$ cat src/rtl/bru_pkg.sv
// Shared constants and types for the branch resolve unit: funct3 encodings,
// the 2-bit counter type and its saturating update helper.
package bru_pkg;

    localparam logic [2:0] F3_BEQ  = 3'b000;
    localparam logic [2:0] F3_BNE  = 3'b001;
    localparam logic [2:0] F3_BLT  = 3'b100;
    localparam logic [2:0] F3_BGE  = 3'b101;
    localparam logic [2:0] F3_BLTU = 3'b110;
    localparam logic [2:0] F3_BGEU = 3'b111;

    typedef logic [1:0] bht_cnt_t;

    localparam bht_cnt_t BHT_INIT = 2'b01;

    function automatic bht_cnt_t bht_next(input bht_cnt_t cnt, input logic taken);
        bht_cnt_t nxt;
        nxt = cnt;
        if (taken && cnt != 2'b11)
            nxt = cnt + 2'b01;
        else if (!taken && cnt != 2'b00)
            nxt = cnt - 2'b01;
        return nxt;
    endfunction

endpackage

$ cat src/rtl/branch_cmp.sv
// Combinational RV64I conditional-branch evaluator. funct3 010/011 have no
// branch meaning and are flagged illegal with cond held low.
module branch_cmp
    import bru_pkg::*;
#(
    parameter int XLEN = 64
) (
    input  logic [2:0]      funct3_i,
    input  logic [XLEN-1:0] a_i,
    input  logic [XLEN-1:0] b_i,
    output logic            cond_o,
    output logic            illegal_o
);

    logic eq, lt, ltu;

    assign eq  = (a_i == b_i);
    assign lt  = ($signed(a_i) < $signed(b_i));
    assign ltu = (a_i < b_i);

    always_comb begin
        cond_o    = 1'b0;
        illegal_o = 1'b0;
        case (funct3_i)
            F3_BEQ:  cond_o = eq;
            F3_BNE:  cond_o = ~eq;
            F3_BLT:  cond_o = lt;
            F3_BGE:  cond_o = ~lt;
            F3_BLTU: cond_o = ltu;
            F3_BGEU: cond_o = ~ltu;
            default: illegal_o = 1'b1;
        endcase
    end

endmodule

$ cat src/rtl/branch_resolve_unit.sv
// Branch resolution plus a table of 2-bit saturating predictors.
// Optional statistics counters are enabled with the BRU_STATS_EN macro.
module branch_resolve_unit
    import bru_pkg::*;
#(
    parameter int XLEN      = 64,
    parameter int BHT_DEPTH = 16
) (
    input  logic            clk,
    input  logic            reset,
    input  logic [XLEN-1:0] lookup_pc,
    output logic            pred_taken,
    input  logic            res_valid,
    input  logic            res_branch,
    input  logic [2:0]      res_funct3,
    input  logic [XLEN-1:0] res_pc,
    input  logic            res_pred,
    input  logic [XLEN-1:0] rs1_data,
    input  logic [XLEN-1:0] rs2_data,
    output logic            sel,
    output logic            taken_q,
    output logic            mispredict_q,
    output logic            illegal_q,
`ifdef BRU_STATS_EN
    output logic [31:0]     br_count,
    output logic [31:0]     mispred_count,
`endif
    output logic            done_q
);

    localparam int IDX_W = $clog2(BHT_DEPTH);

    bht_cnt_t         bht_q [BHT_DEPTH];
    logic [IDX_W-1:0] lk_idx, res_idx;
    logic             cond, illegal;
    logic             br_vld, upd;
    logic             taken_d, mispredict_d, illegal_d, done_d;

    branch_cmp #(.XLEN(XLEN)) u_cmp (
        .funct3_i  (res_funct3),
        .a_i       (rs1_data),
        .b_i       (rs2_data),
        .cond_o    (cond),
        .illegal_o (illegal)
    );

    // Word-aligned index; low PC bits and upper tag bits play no part.
    assign lk_idx  = lookup_pc[IDX_W+1:2];
    assign res_idx = res_pc[IDX_W+1:2];

    logic unused_pc_bits;
    assign unused_pc_bits = ^{lookup_pc[XLEN-1:IDX_W+2], lookup_pc[1:0],
                              res_pc[XLEN-1:IDX_W+2], res_pc[1:0]};

    assign pred_taken = bht_q[lk_idx][1];

    assign br_vld       = res_valid & res_branch;
    assign sel          = br_vld & ~illegal & cond;
    assign upd          = br_vld & ~illegal;
    assign taken_d      = sel;
    assign mispredict_d = upd & (res_pred != sel);
    assign illegal_d    = br_vld & illegal;
    assign done_d       = br_vld;

    always_ff @(posedge clk or posedge reset) begin
        if (reset) begin
            for (int i = 0; i < BHT_DEPTH; i++)
                bht_q[i] <= BHT_INIT;
        end else if (upd) begin
            bht_q[res_idx] <= bht_next(bht_q[res_idx], sel);
        end
    end

    always_ff @(posedge clk or posedge reset) begin
        if (reset) begin
            taken_q      <= 1'b0;
            mispredict_q <= 1'b0;
            illegal_q    <= 1'b0;
            done_q       <= 1'b0;
        end else begin
            taken_q      <= taken_d;
            mispredict_q <= mispredict_d;
            illegal_q    <= illegal_d;
            done_q       <= done_d;
        end
    end

`ifdef BRU_STATS_EN
    logic [31:0] br_cnt_q, br_cnt_d;
    logic [31:0] mis_cnt_q, mis_cnt_d;

    always_comb begin
        br_cnt_d  = br_cnt_q;
        mis_cnt_d = mis_cnt_q;
        if (done_d && br_cnt_q != 32'hFFFF_FFFF)
            br_cnt_d = br_cnt_q + 32'd1;
        if (mispredict_d && mis_cnt_q != 32'hFFFF_FFFF)
            mis_cnt_d = mis_cnt_q + 32'd1;
    end

    always_ff @(posedge clk or posedge reset) begin
        if (reset) begin
            br_cnt_q  <= 32'd0;
            mis_cnt_q <= 32'd0;
        end else begin
            br_cnt_q  <= br_cnt_d;
            mis_cnt_q <= mis_cnt_d;
        end
    end

    assign br_count      = br_cnt_q;
    assign mispred_count = mis_cnt_q;
`endif

endmodule

$ cat config.mk
export PLATFORM = asap7
export DESIGN_NAME = branch_resolve_unit
export DESIGN_NICKNAME = d
export VERILOG_FILES = /design/src/rtl/bru_pkg.sv /design/src/rtl/branch_cmp.sv /design/src/rtl/branch_resolve_unit.sv
export SDC_FILE = /design/constraint.sdc
export NUM_CORES = 1
export LEC_CHECK = 0
export BUFFER_PORTS_ARGS = -buffer_cell BUFx3_ASAP7_75t_R
export CAP_MARGIN = 25
export CORE_MARGIN = 0.75
export CORE_UTILIZATION = 40
export CORNER = BC
export CTS_CLUSTER_DIAMETER = 15
export CTS_CLUSTER_SIZE = 25
export DETAILED_ROUTE_END_ITERATION = 8
export GPL_TIMING_DRIVEN = 0
export PLACE_DENSITY_LB_ADDON = 0.2
export SYNTH_ARGS = -nofsm -noshare
export SYNTH_HDL_FRONTEND = slang
export SYNTH_SLANG_ARGS = --single-unit
$ cat constraint.sdc
# times in ps, capacitances in fF
create_clock -name clk -period 450 [get_ports clk]
set_input_delay 0 -clock clk [delete_from_list [all_inputs] [get_ports clk]]
set_output_delay 0 -clock clk [all_outputs]
set_load 0.5 [all_outputs]
Yosys cells after proc, flatten, opt, wreduce, memory -nomap -nowiden

Index checks and enable logic that the tools add are counted.

Register bits after elaboration: 36
Bits in latches: 0
RAM bits: 0
Bits in read-only memories: 0
Input bits: 264
Output and inout bits: 6
Logic and storage cells: 66
Memories kept: 0

$add $sub $neg: 2
Multiply operators: 0
Div/mod/pow operators: 0
$lt $le $gt $ge: 5
Equal/unequal tests: 8
Shift operators: 0
Multiplexer cells: 14
Bitwise gates (word level): 10
Reductions and logical operators: 7

Operators with widths:

| kind                                                     | number |
|---|---|
| < comparator 64 bit                                      | 2 |
| == test 64 bit                                           | 1 |
| bitwise mux 32 bit                                       | 1 |
| binary-select mux 2 bit (select 4 bit)                   | 2 |
| 2-to-1 mux 2 bit                                         | 8 |
| == test 3 bit, second input constant                     | 4 |
| greater-or-equal comparator 5 bit, second input constant | 2 |
| inverter 4 -> 5 bit                                      | 2 |
| demux 2 bit (select 4 bit)                               | 1 |
| case mux 1 bit (6 select lines)                          | 1 |
| OR reduction 6 bit                                       | 1 |
| AND 1 bit                                                | 5 |
| < comparator 5 x 1 -> 1 bit, second input constant       | 1 |
| == test 3 x 1 -> 1 bit, second input constant            | 1 |
| logical AND 1 bit                                        | 3 |
| logical NOT 3 bit                                        | 1 |
| inverter 1 bit                                           | 3 |
| adder 2 x 1 -> 2 bit, second input constant              | 1 |
| inequality test 2 bit, second input constant             | 1 |
| nonzero test 2 bit                                       | 1 |
| subtractor 2 x 1 -> 2 bit, second input constant         | 1 |
| logical NOT 1 bit                                        | 1 |
| 2-to-1 mux 1 bit                                         | 1 |
| inequality test 1 bit                                    | 1 |

Logic depth before layout (Yosys ltp)

Gate-level depths: netlist of the first run.

Depth after elaboration: 10
Depth in mapped cells: 14
Depth with buffers taken out: 11

By module

Synthesis of the first run repeated with hierarchy kept, for this count alone.

Cells, all modules: 538
Area, all modules: 62.869 um^2

Modules (own cells, without submodules):

| module              | times used | cells each | area an instance (um^2) | sequential area each (um^2) |
|---|---|---|---|---|
| branch_resolve_unit | 1          | 289        | 36.304                  | 13.647 |
| branch_cmp          | 1          | 249        | 26.565                  | 0.000 |

Least setup slack after synthesis of the first run

No wires, ideal clock.

Path type: input port to flip-flop
Start point: input rs1_data[22]
End point: register bht_q[17] in the netlist's numbering
Setup time: 14.7 ps
Arrival: 278.9 ps
Data required time: 435.3 ps
Slack: 156.5 ps
Stages on the path: 13
Path buffers: 2
Cell sequence: BUFx3 > XNOR2x2 > AND4x1 > AND3x1 > AND3x1 > AND5x1 > OA31x2 > OR5x1 > XOR2x2 > OA22x2 > OAI22x1 > BUFx3 > OA21x2

Cells in the longest elaborated chain, start to end: 10
Elaborated cells between the ends (all ways): 15
Those cells by class: 2 x order compare; 1 x eq/ne; 5 x mux; 4 x bitwise; 3 x reduce/logical

RTL lines:

| element                                           | line                                                 | source |
|---|---|---|
| from (decl)                                       | branch_resolve_unit.sv:18                            | `input logic [XLEN-1:0] rs1_data,` |
| < comparator 64 bit, or another cell as far along | branch_cmp.sv:19                                     | `assign ltu = (a_i < b_i);` |
| inverter 1 bit, on equally long branches          | branch_cmp.sv:30, branch_cmp.sv:26, branch_cmp.sv:28 |  |
| case mux 1 bit (6 select lines) *                 | branch_cmp.sv:24                                     | `case (funct3_i)` |
| AND 1 bit *                                       | branch_resolve_unit.sv:58                            | `assign sel = br_vld & ~illegal & cond;` |
| logical NOT 1 bit                                 | bru_pkg.sv:21                                        | `else if (!taken && cnt != 2'b00)` |
| logical AND 1 bit                                 | bru_pkg.sv:21                                        |  |
| 2-to-1 mux 2 bit                                  | bru_pkg.sv:21                                        |  |
| 2-to-1 mux 2 bit *                                | bru_pkg.sv:19                                        | `if (taken && cnt != 2'b11)` |
| 2-to-1 mux 2 bit *                                | branch_resolve_unit.sv:69                            | `end else if (upd) begin` |
| bitwise mux 32 bit *                              | branch_resolve_unit.sv:70                            | `bht_q[res_idx] <= bht_next(bht_q[res_idx], sel);` |
| to (signal, indexed assignment)                   | branch_resolve_unit.sv:70                            |  |
| to (decl)                                         | branch_resolve_unit.sv:33                            | `bht_cnt_t bht_q [BHT_DEPTH];` |

Mark *: on every way between the ends. The rest lies on a longest branch, timed or not. The select of a mux whose other input is x is not followed.
A chain may end at the register's enable or synchronous reset.

Final worst setup path of the first run

Start point: input rs1_data[61]
End point: register bht_q[9] in the netlist's numbering

Same word-level chain as after synthesis.

==> flow_summary.json, run 1 <==
{
  "status": "finished with violations",
  "violations": "negative hold slack",
  "hold_path_class": "input pin to flop",
  "synth_warnings": 1,
  "wl_mm": 1.74,
  "cp_slowest_cell": "AND5x1",
  "diodes": 0,
  "vias_per_cell": 6.70,
  "crit_end": "bht_q[9]$_DFFE_PP0P_",
  "rr_worst_depth": 9,
  "critPathBufInv": 2,
  "path_cells": "BUFx3 > XNOR2x2 > AND4x1 > AND4x1 > AND4x1 > AND5x1 > OA31x2 > OR5x1 > XOR2x2 > OA22x2 > OAI22x1 > BUFx3 > OA21x2",
  "track_usage_pct": 9.34,
  "power.density_nw_per_um2": 6010,
  "ios": 270,
  "first_iter_violations": 124,
  "dpl_cell_area_um2": 92.0,
  "drv_slew": 0,
  "postCtsSetupBuffers": 0,
  "start_kind": "input pin",
  "port_buffers": 146,
  "critPathKind": "input pin to flop",
  "drcViolationCount": 0,
  "synth_cell_types": 39,
  "final_core_util_pct": 51.1,
  "drv_cap": 0,
  "pre_cts_ws_ps": 118,
  "ys_seq_elements": 36,
  "period_share_pct": 64.8,
  "reg2reg_from": "bht_q[17]$_DFFE_PP0P_",
  "path_depth": 13,
  "synth_top_cell_by_area": "DFFASRHQNx1",
  "cp.required_ps": 477,
  "relSlewSlack_pct": 85.6,
  "drt_first_pass_iters": 2,
  "first_global_vias": 6304,
  "path_clk_slew_ps": 16,
  "critPathTopFamily": "simple AND/OR/NAND/NOR gates",
  "ir_worst_vdd_mv": 2.29,
  "r2r_end": "bht_q[9]$_DFFE_PP0P_",
  "die_area_um2": 229,
  "final_antenna_net_count": 0,
  "clock-sinks": 36,
  "max_freq_mhz": 3430,
  "syn_inst": 641,
  "hold_viol": 1,
  "crit_arrival_ps": 318,
  "clk_latency_ps": 41,
  "timing.hold.ws_ps": -0.128,
  "yosysSeqAreaShare_pct": 18.4,
  "mostFrequentLayoutCells": "BUFx3 (148), INVx1 (117), AND2x2 (76)",
  "crit_top_cell": "AND4x1",
  "netlist.area_leader.share_pct": 18.4,
  "layout_min_cycle_time_ps": 292,
  "crit_start": "rs1_data[61]",
  "post-route-worst-setup-slack_ps": 158,
  "fin_nets": 1110,
  "grt_max_degree": 19,
  "gp_congestion": 0.582,
  "clockBufferDepth": 2,
  "wl_per_cell_um": 1.84,
  "synth_area_leaders": "DFFASRHQNx1 (18%), XNOR2x2 (13%), AND2x2 (9.0%), MAJx2 (7.2%), INVx1 (6.9%)",
  "fp.dieH_um": 15.1,
  "stdcell_area_um2": 93.9,
  "finClkSkew_ps": 2.72,
  "drive_gt1_share_pct": 53.4,
  "slowest_delay_ps": 36,
  "cts-htree-levels": 2,
  "fp.dieW_um": 15.1,
  "p_leak_nw": 61.4,
  "final_common_cell": "BUFx3",
  "worst_pin_slew_ps": 46.2,
  "hpwl_mm": 1.51,
  "tns_ps": 0,
  "row_count": 50,
  "min_from": "res_funct3[1]",
  "rrSetupSlack_ps": 207,
  "grt-ovfl-total": 0,
  "setup_violations": 0,
  "grt_setup_unrepaired": "false",
  "critical_path_peak_fanout": 10,
  "num_vias": 6340,
  "fp.coreArea_um2": 184,
  "start_util_pct": 40.4,
  "cts_tree": "built",
  "crit_path_end_kind": "flop",
  "cts_buffers": 5,
  "root_buffer": "BUFx4",
  "grt_pass1_wl_mm": 2.84,
  "area_growth_pct": 26.5,
  "syn_area_um2": 74.2,
  "synth_area_per_cell_um2": 0.116
}
state kept, by name (all words and copies together), names as in the netlist:
name	flops
taken_q	1
mispredict_q	1
illegal_q	1
done_q	1
bht_q	32
cells by family after synthesis:
group                    Yosys count  synth area share [%]
buffers and inverters            130                  8.57
AND/OR/NAND/NOR                  205                  25.2
XOR/XNOR                          65                  14.2
other                              1                0.0589
AO/OA/AOI/OAI                    163                  26.4
flip-flops                        36                  18.4
adder cells (fa/ha/maj)           41                  7.25
stage by stage:
step	hold WS [ps]	std cells	power, mW
after floorplan	-1.21	676	0.402
after global placement	16.0	922	0.476
after detailed placement	8.38	924	0.481
after CTS	0.0615	946	0.566
after global routing	0.815	946	0.584
final	-0.128	946	0.565
per-layer routing:
layer,GRT usage (%),up-vias,routed length (um)
M2,21.5,3362,687
M3,17.7,363,759
M6,0,0,0
M4,5.01,36,261
M5,1.38,0,32
M1,-,2579,-
M7,0,-,0
final cells by class:
class	count	area, um^2
fillers	980	89.8
plain buffers	13	1.24
inverters	117	5.12
tie cells	36	1.57
clock buffers	7	0.816
well taps	100	2.92
multi-input cells	474	54.2
repair buffers	163	14.4
flip-flops and latches	36	13.6
worst reg2reg max path, stage by stage (launching register included):
cell and delay [ps]:
DFFASRHQNx1 53, NAND2x1 14, OA211x2 21, OR4x1 13
AND4x1 23, INVx1 14, AO21x1 19, OAI22x1 23
BUFx3 27, OA21x2 22
report_power, final:
part	leakage, nW	internal (mW)	switching, mW	total (mW)
sequential	4.39	0.148	0.0231	0.172
clock	0.652	0.0444	0.0386	0.0830
combinational	56.3	0.181	0.129	0.310
total	61.4	0.374	0.191	0.565
cells in the mapped netlist:
cell and n:
AO211x2 2, BUFx3 2, AO221x1 7, AOI221x1 2
OAI21x1 1, AND2x2 76, OR4x1 10, AOI21x1 19
AND4x1 22, NOR2x1 4, AO31x2 2, XNOR2x2 58
OR3x1 13, OA31x2 4, BUFx12f 1, AND3x1 21
AND5x1 4, OAI22x1 6, OA21x2 35, NAND2x1 42
OR2x2 7, TIEHIx1 1, AOI211x1 1, BUFx2 9
AO32x1 3, AO21x1 28, INVx1 117, XNOR2x1 6
XOR2x2 1, OA22x2 3, AOI22x1 1, DFFASRHQNx1 36
BUFx6f 1, OA211x2 35, AO22x1 12, MAJx2 41
OR5x1 3, AND4x2 3, OA222x2 2
timing repair:
item	4_1_cts	5_1_grt
hold buffers	15	0
endpoints found under the setup margin	0	0
resized for setup	0	0
endpoints found under the hold margin	25	0
worst min-delay path by stage:
stage / depth (start not counted) / end
2_1_floorplan: 1 / illegal_q$_DFF_PP0_
3_3_place_gp: 2 / illegal_q$_DFF_PP0_
3_5_place_dp: 2 / mispredict_q$_DFF_PP0_
4_1_cts: 4 / taken_q$_DFF_PP0_
5_1_grt: 5 / done_q$_DFF_PP0_
6_report: 4 / taken_q$_DFF_PP0_
(Power assumes the default switching activity.)
==> run 2, diff against run 1 <==
- clock period: 450 -> 240 ps (I/O delays scaled with it)
==> flow_summary.json, run 2 (synthesis gave the netlist of run 1 again) <==
{
  "clk_latency_ps": 41,
  "clockBufferDepth": 2,
  "cp_slowest_cell": "OA22x2",
  "critPathBufInv": 2,
  "area_growth_pct": 30.1,
  "root_buffer": "BUFx4",
  "slowest_delay_ps": 31,
  "post-route-worst-setup-slack_ps": -21.7,
  "cts_buffers": 5,
  "gp_congestion": 0.557,
  "ir_worst_vdd_mv": 3.32,
  "final_core_util_pct": 52.6,
  "path_clk_slew_ps": 16,
  "cp.required_ps": 268,
  "stdcell_area_um2": 96.6,
  "rrSetupSlack_ps": 7,
  "critPathKind": "input pin to flop",
  "cts-htree-levels": 2,
  "drv_cap": 0,
  "drive_gt1_share_pct": 54.6,
  "grt-ovfl-total": 0,
  "grt_setup_unrepaired": "true",
  "crit_arrival_ps": 289,
  "drv_slew": 0,
  "final_common_cell": "BUFx3",
  "diodes": 0,
  "start_util_pct": 40.4,
  "ios": 270,
  "worst_pin_slew_ps": 96.7,
  "drt_first_pass_iters": 4,
  "multiInputGateArea_um2": 54.4,
  "p_total_mw": 1.09,
  "status": "finished with violations",
  "grt_max_degree": 16,
  "grt_pass1_wl_mm": 2.81,
  "track_usage_pct": 9.34,
  "layout_min_cycle_time_ps": 262,
  "fp.dieH_um": 15.1,
  "power.density_nw_per_um2": 11300,
  "port_buffers": 146,
  "dpl_cell_area_um2": 92.0,
  "finClkSkew_ps": 2.53,
  "pre_cts_ws_ps": -80.7,
  "period_share_pct": 109,
  "hpwl_mm": 1.52,
  "regArea_um2": 13.6,
  "placed_cells": 924,
  "fillCellCount": 975,
  "p_leak_nw": 64.2,
  "setup_violations": 34,
  "relSlewSlack_pct": 69.8,
  "die_area_um2": 229,
  "first_global_vias": 6241,
  "row_count": 50,
  "vias_per_cell": 6.70,
  "fin_nets": 1125,
  "start_kind": "input pin",
  "fp.dieW_um": 15.1,
  "path_cells": "BUFx12f > XNOR2x2 > AND4x1 > AND4x1 > AND4x2 > AND5x2 > OA31x2 > OR5x1 > XOR2x2 > OA22x2 > OA22x2 > BUFx12f > AOI21x1",
  "wl_mm": 1.78,
  "cts_tree": "built",
  "violations": "negative setup slack",
  "clock-sinks": 36,
  "drcViolationCount": 0,
  "max_freq_mhz": 3820,
  "fp.coreArea_um2": 184,
  "hold_viol": 0,
  "final_antenna_net_count": 0,
  "wl_per_cell_um": 1.85,
  "final_cells": 961,
  "hold_path_class": "input pin to flop",
  "mostFrequentLayoutCells": "BUFx3 (150), INVx1 (117), AND2x2 (75)",
  "critical_path_peak_fanout": 5,
  "regMostFlops": "bht_q",
  "first_iter_violations": 105,
  "crit_path_end_kind": "flop",
  "largest_register_ffs": 32,
  "critPathTopFamily": "simple AND/OR/NAND/NOR gates",
  "num_vias": 6442
}
-- run 2: changes by cell type in the layout (fill, tap and decap cells not counted), sizes merged --
cell,before,now
BUF,183,198
-- run 2: worst register-to-register path, stage delays in order (launching register included) --
cell	delay, ps
DFFASRHQNx1	54
NAND2x1	15
OA211x2	21
OR3x1	12
AND4x1	22
INVx1	15
AO21x1	19
OA22x2	30
BUFx12f	21
AOI21x1	12
-- run 2: area by class of cell --
class                      instances  share of cell area, %
multi-input combinational        474                   56.4
timing repair buffer             179                   17.3
sequential                        36                   14.1
inverter                         117                   5.30
tap                              100                   3.02
tie                               36                   1.63
buffer                            12                   1.37
clock buffer                       7                  0.846
-- run 2: what timing repair did --
item | CTS | global route
gates cloned | 2 | 0
hold endpoints to repair | 19 | 0
pin swaps | 9 | 9
gates resized for setup | 26 | 3
hold buffers | 16 | 0
setup buffers | 11 | 2
setup endpoints to repair | 34 | 34
-- run 2: worst paths after layout --
kind,depth (start not counted),to,from
max,13,bht_q[26]$_DFFE_PP1P_,rs1_data[62]
min,5,done_q$_DFF_PP0_,res_valid
max reg2reg,9,bht_q[26]$_DFFE_PP1P_,bht_q[1]$_DFFE_PP0P_
min reg2reg,2,bht_q[28]$_DFFE_PP1P_,bht_q[28]$_DFFE_PP1P_
max in group asynchronous,7,bht_q[24]$_DFFE_PP1P_,reset
min in group asynchronous,5,bht_q[3]$_DFFE_PP0P_,reset
-- run 2: layer usage --
layer / vias to the layer above / GRT usage [%] / wire, um
M6: 0 / 0 / 0
M7: - / 0 / 0
M3: 344 / 18.6 / 819
M1: 2609 / - / -
M2: 3443 / 20.6 / 700
M5: 0 / 1.67 / 36
M4: 46 / 4.49 / 219
-- run 2: per-stage QoR --
step / hold WS [ps] / setup TNS (ps)
2_1_floorplan: -1.21 / -1090
3_3_place_gp: 15.0 / -2370
5_1_grt: 2.23 / -737
3_5_place_dp: 15.4 / -2378
4_1_cts: 0.0266 / -544
6_report: 0.328 / -559
-- run 2: where the power goes --
part	switching [mW]	internal [mW]
Clock	0.0732	0.0832
Combinational	0.249	0.361
Sequential	0.0420	0.278
==> run 3, diff against run 2 <==
- RECOVER_POWER: default -> 25
==> flow_summary.json, run 3 (synthesis gave the netlist of run 1 again) <==
{
  "cts-htree-levels": 2,
  "port_buffers": 146,
  "min_from": "res_valid",
  "grt_setup_unrepaired": "true",
  "hpwl_mm": 1.52,
  "finClkSkew_ps": 2.53,
  "post-route-worst-setup-slack_ps": -21.7,
  "fp.dieH_um": 15.1,
  "max_freq_mhz": 3820,
  "track_usage_pct": 9.34,
  "final_common_cell": "BUFx3",
  "critical_path_peak_fanout": 5,
  "fillCellCount": 977,
  "regArea_um2": 13.6,
  "drive_gt1_share_pct": 54.6,
  "reg2reg_from": "bht_q[1]$_DFFE_PP0P_",
  "root_buffer": "BUFx4",
  "status": "finished with violations",
  "clk_latency_ps": 41,
  "area_growth_pct": 30.1,
  "cp_slowest_cell": "OA22x2",
  "wl_mm": 1.78,
  "clockBufferDepth": 2,
  "wl_per_cell_um": 1.85,
  "grt-ovfl-total": 0,
  "slowest_delay_ps": 31,
  "row_count": 50,
  "hold_path_class": "input pin to flop",
  "cts_tree": "built",
  "first_iter_violations": 105,
  "final_core_util_pct": 52.5,
  "fp.dieW_um": 15.1,
  "start_util_pct": 40.4,
  "mostFrequentLayoutCells": "BUFx3 (148), INVx1 (117), AND2x2 (75)",
  "ios": 270,
  "cts_buffers": 5,
  "hold_end": "done_q$_DFF_PP0_",
  "relSlewSlack_pct": 69.8,
  "drt_first_pass_iters": 4,
  "die_area_um2": 229,
  "path_cells": "BUFx12f > XNOR2x2 > AND4x1 > AND4x1 > AND4x2 > AND5x2 > OA31x2 > OR5x1 > XOR2x2 > OA22x2 > OA22x2 > BUFx12f > AOI21x1",
  "p_leak_nw": 64.1,
  "period_share_pct": 109,
  "path_depth": 13,
  "dr_wl_m4_um": 219,
  "clock-sinks": 36,
  "ir_worst_vdd_mv": 3.32,
  "worst_pin_slew_ps": 96.7,
  "num_vias": 6442,
  "violations": "negative setup slack",
  "pre_cts_ws_ps": -80.7,
  "regMostFlops": "bht_q",
  "hold_path_depth": 5,
  "grt_max_degree": 16,
  "final_antenna_net_count": 0,
  "power.density_nw_per_um2": 11300,
  "drv_cap": 0,
  "first_global_vias": 6241,
  "largest_register_ffs": 32,
  "critPathKind": "input pin to flop",
  "vias_per_cell": 6.70,
  "multiInputGateArea_um2": 54.4,
  "critPathBufInv": 2,
  "gp_congestion": 0.557,
  "diodes": 0,
  "cp.required_ps": 268,
  "drcViolationCount": 0,
  "rr_worst_depth": 9,
  "tns_ps": -559,
  "placed_cells": 924,
  "final_cells": 961,
  "rrSetupSlack_ps": 7,
  "crit_arrival_ps": 289,
  "m2_length_um": 700,
  "path_clk_slew_ps": 16,
  "r2r_end": "bht_q[26]$_DFFE_PP1P_",
  "crit_path_end_kind": "flop",
  "drv_slew": 0,
  "layout_min_cycle_time_ps": 262,
  "hold_viol": 0,
  "start_kind": "input pin",
  "setup_violations": 34,
  "grt_pass1_wl_mm": 2.81,
  "critPathTopFamily": "simple AND/OR/NAND/NOR gates",
  "fin_nets": 1125,
  "dr_wl_m3_um": 819,
  "fp.coreArea_um2": 184
}
run 3: cell count changes in the layout (fill, tap and decap cells not counted):
cell	change
BUFx2	+2
BUFx3	-2
run 3: layer usage:
layer	global-route usage, %	part of all wire, %	up-vias
M7	0	0	-
M6	0	0	0
M5	1.67	2.0	0
M4	4.49	12	46
M3	18.6	46	344
M2	20.6	39	3443
M1	-	-	2609
run 3: worst max path at each step:
stage | slack, ps | start | endpoint
final | -22 | rs1_data[62] | bht_q[26]$_DFFE_PP1P_
after global routing | -28 | rs1_data[62] | bht_q[26]$_DFFE_PP1P_
after CTS | -21 | rs2_data[61] | bht_q[2]$_DFFE_PP1P_
after detailed placement | -81 | rs1_data[62] | bht_q[19]$_DFFE_PP0P_
after global placement | -81 | rs1_data[62] | bht_q[17]$_DFFE_PP0P_
after floorplan | -40 | rs1_data[62] | bht_q[17]$_DFFE_PP0P_
run 3: power by group:
| part | switching [mW] | internal, mW |
|---|---|---|
| combinational | 0.249 | 0.361 |
| clock | 0.0732 | 0.0832 |
| sequential | 0.0420 | 0.278 |
| total | 0.364 | 0.723 |
run 3: metrics by stage:
| step | hold slack, ps | total power [mW] | area [um^2] |
|---|---|---|---|
| after floorplan | -1.21 | 0.755 | 75.9 |
| final | 0.326 | 1.09 | 96.5 |
| after CTS | 0.0266 | 1.09 | 96.4 |
| after global routing | 2.23 | 1.12 | 96.5 |
| after detailed placement | 15.4 | 0.902 | 92.0 |
| after global placement | 15.0 | 0.893 | 91.6 |
run 3: tightest hold or removal path, delay by kind of cell:
family	cells	cell delay (ps)
and+or+nand+nor	1	10
buffers and inverters	4	44
run 3: cell type report:
class                   count  share of cell area (%)
clock buffers               7                   0.846
flip-flops and latches     36                    14.1
inverters                 117                    5.30
plain buffers              12                    1.37
well taps                 100                    3.02
tie cells                  36                    1.63
repair buffers            179                    17.3
multi-input cells         474                    56.4
run 3: what timing repair did:
action                     CTS  global route
resized for setup           26             3
hold endpoints to repair    19             0
cloned                       2             0
hold buffers                16             0
pin swaps                    9             9
setup endpoints to repair   34            34
setup buffers               11             2
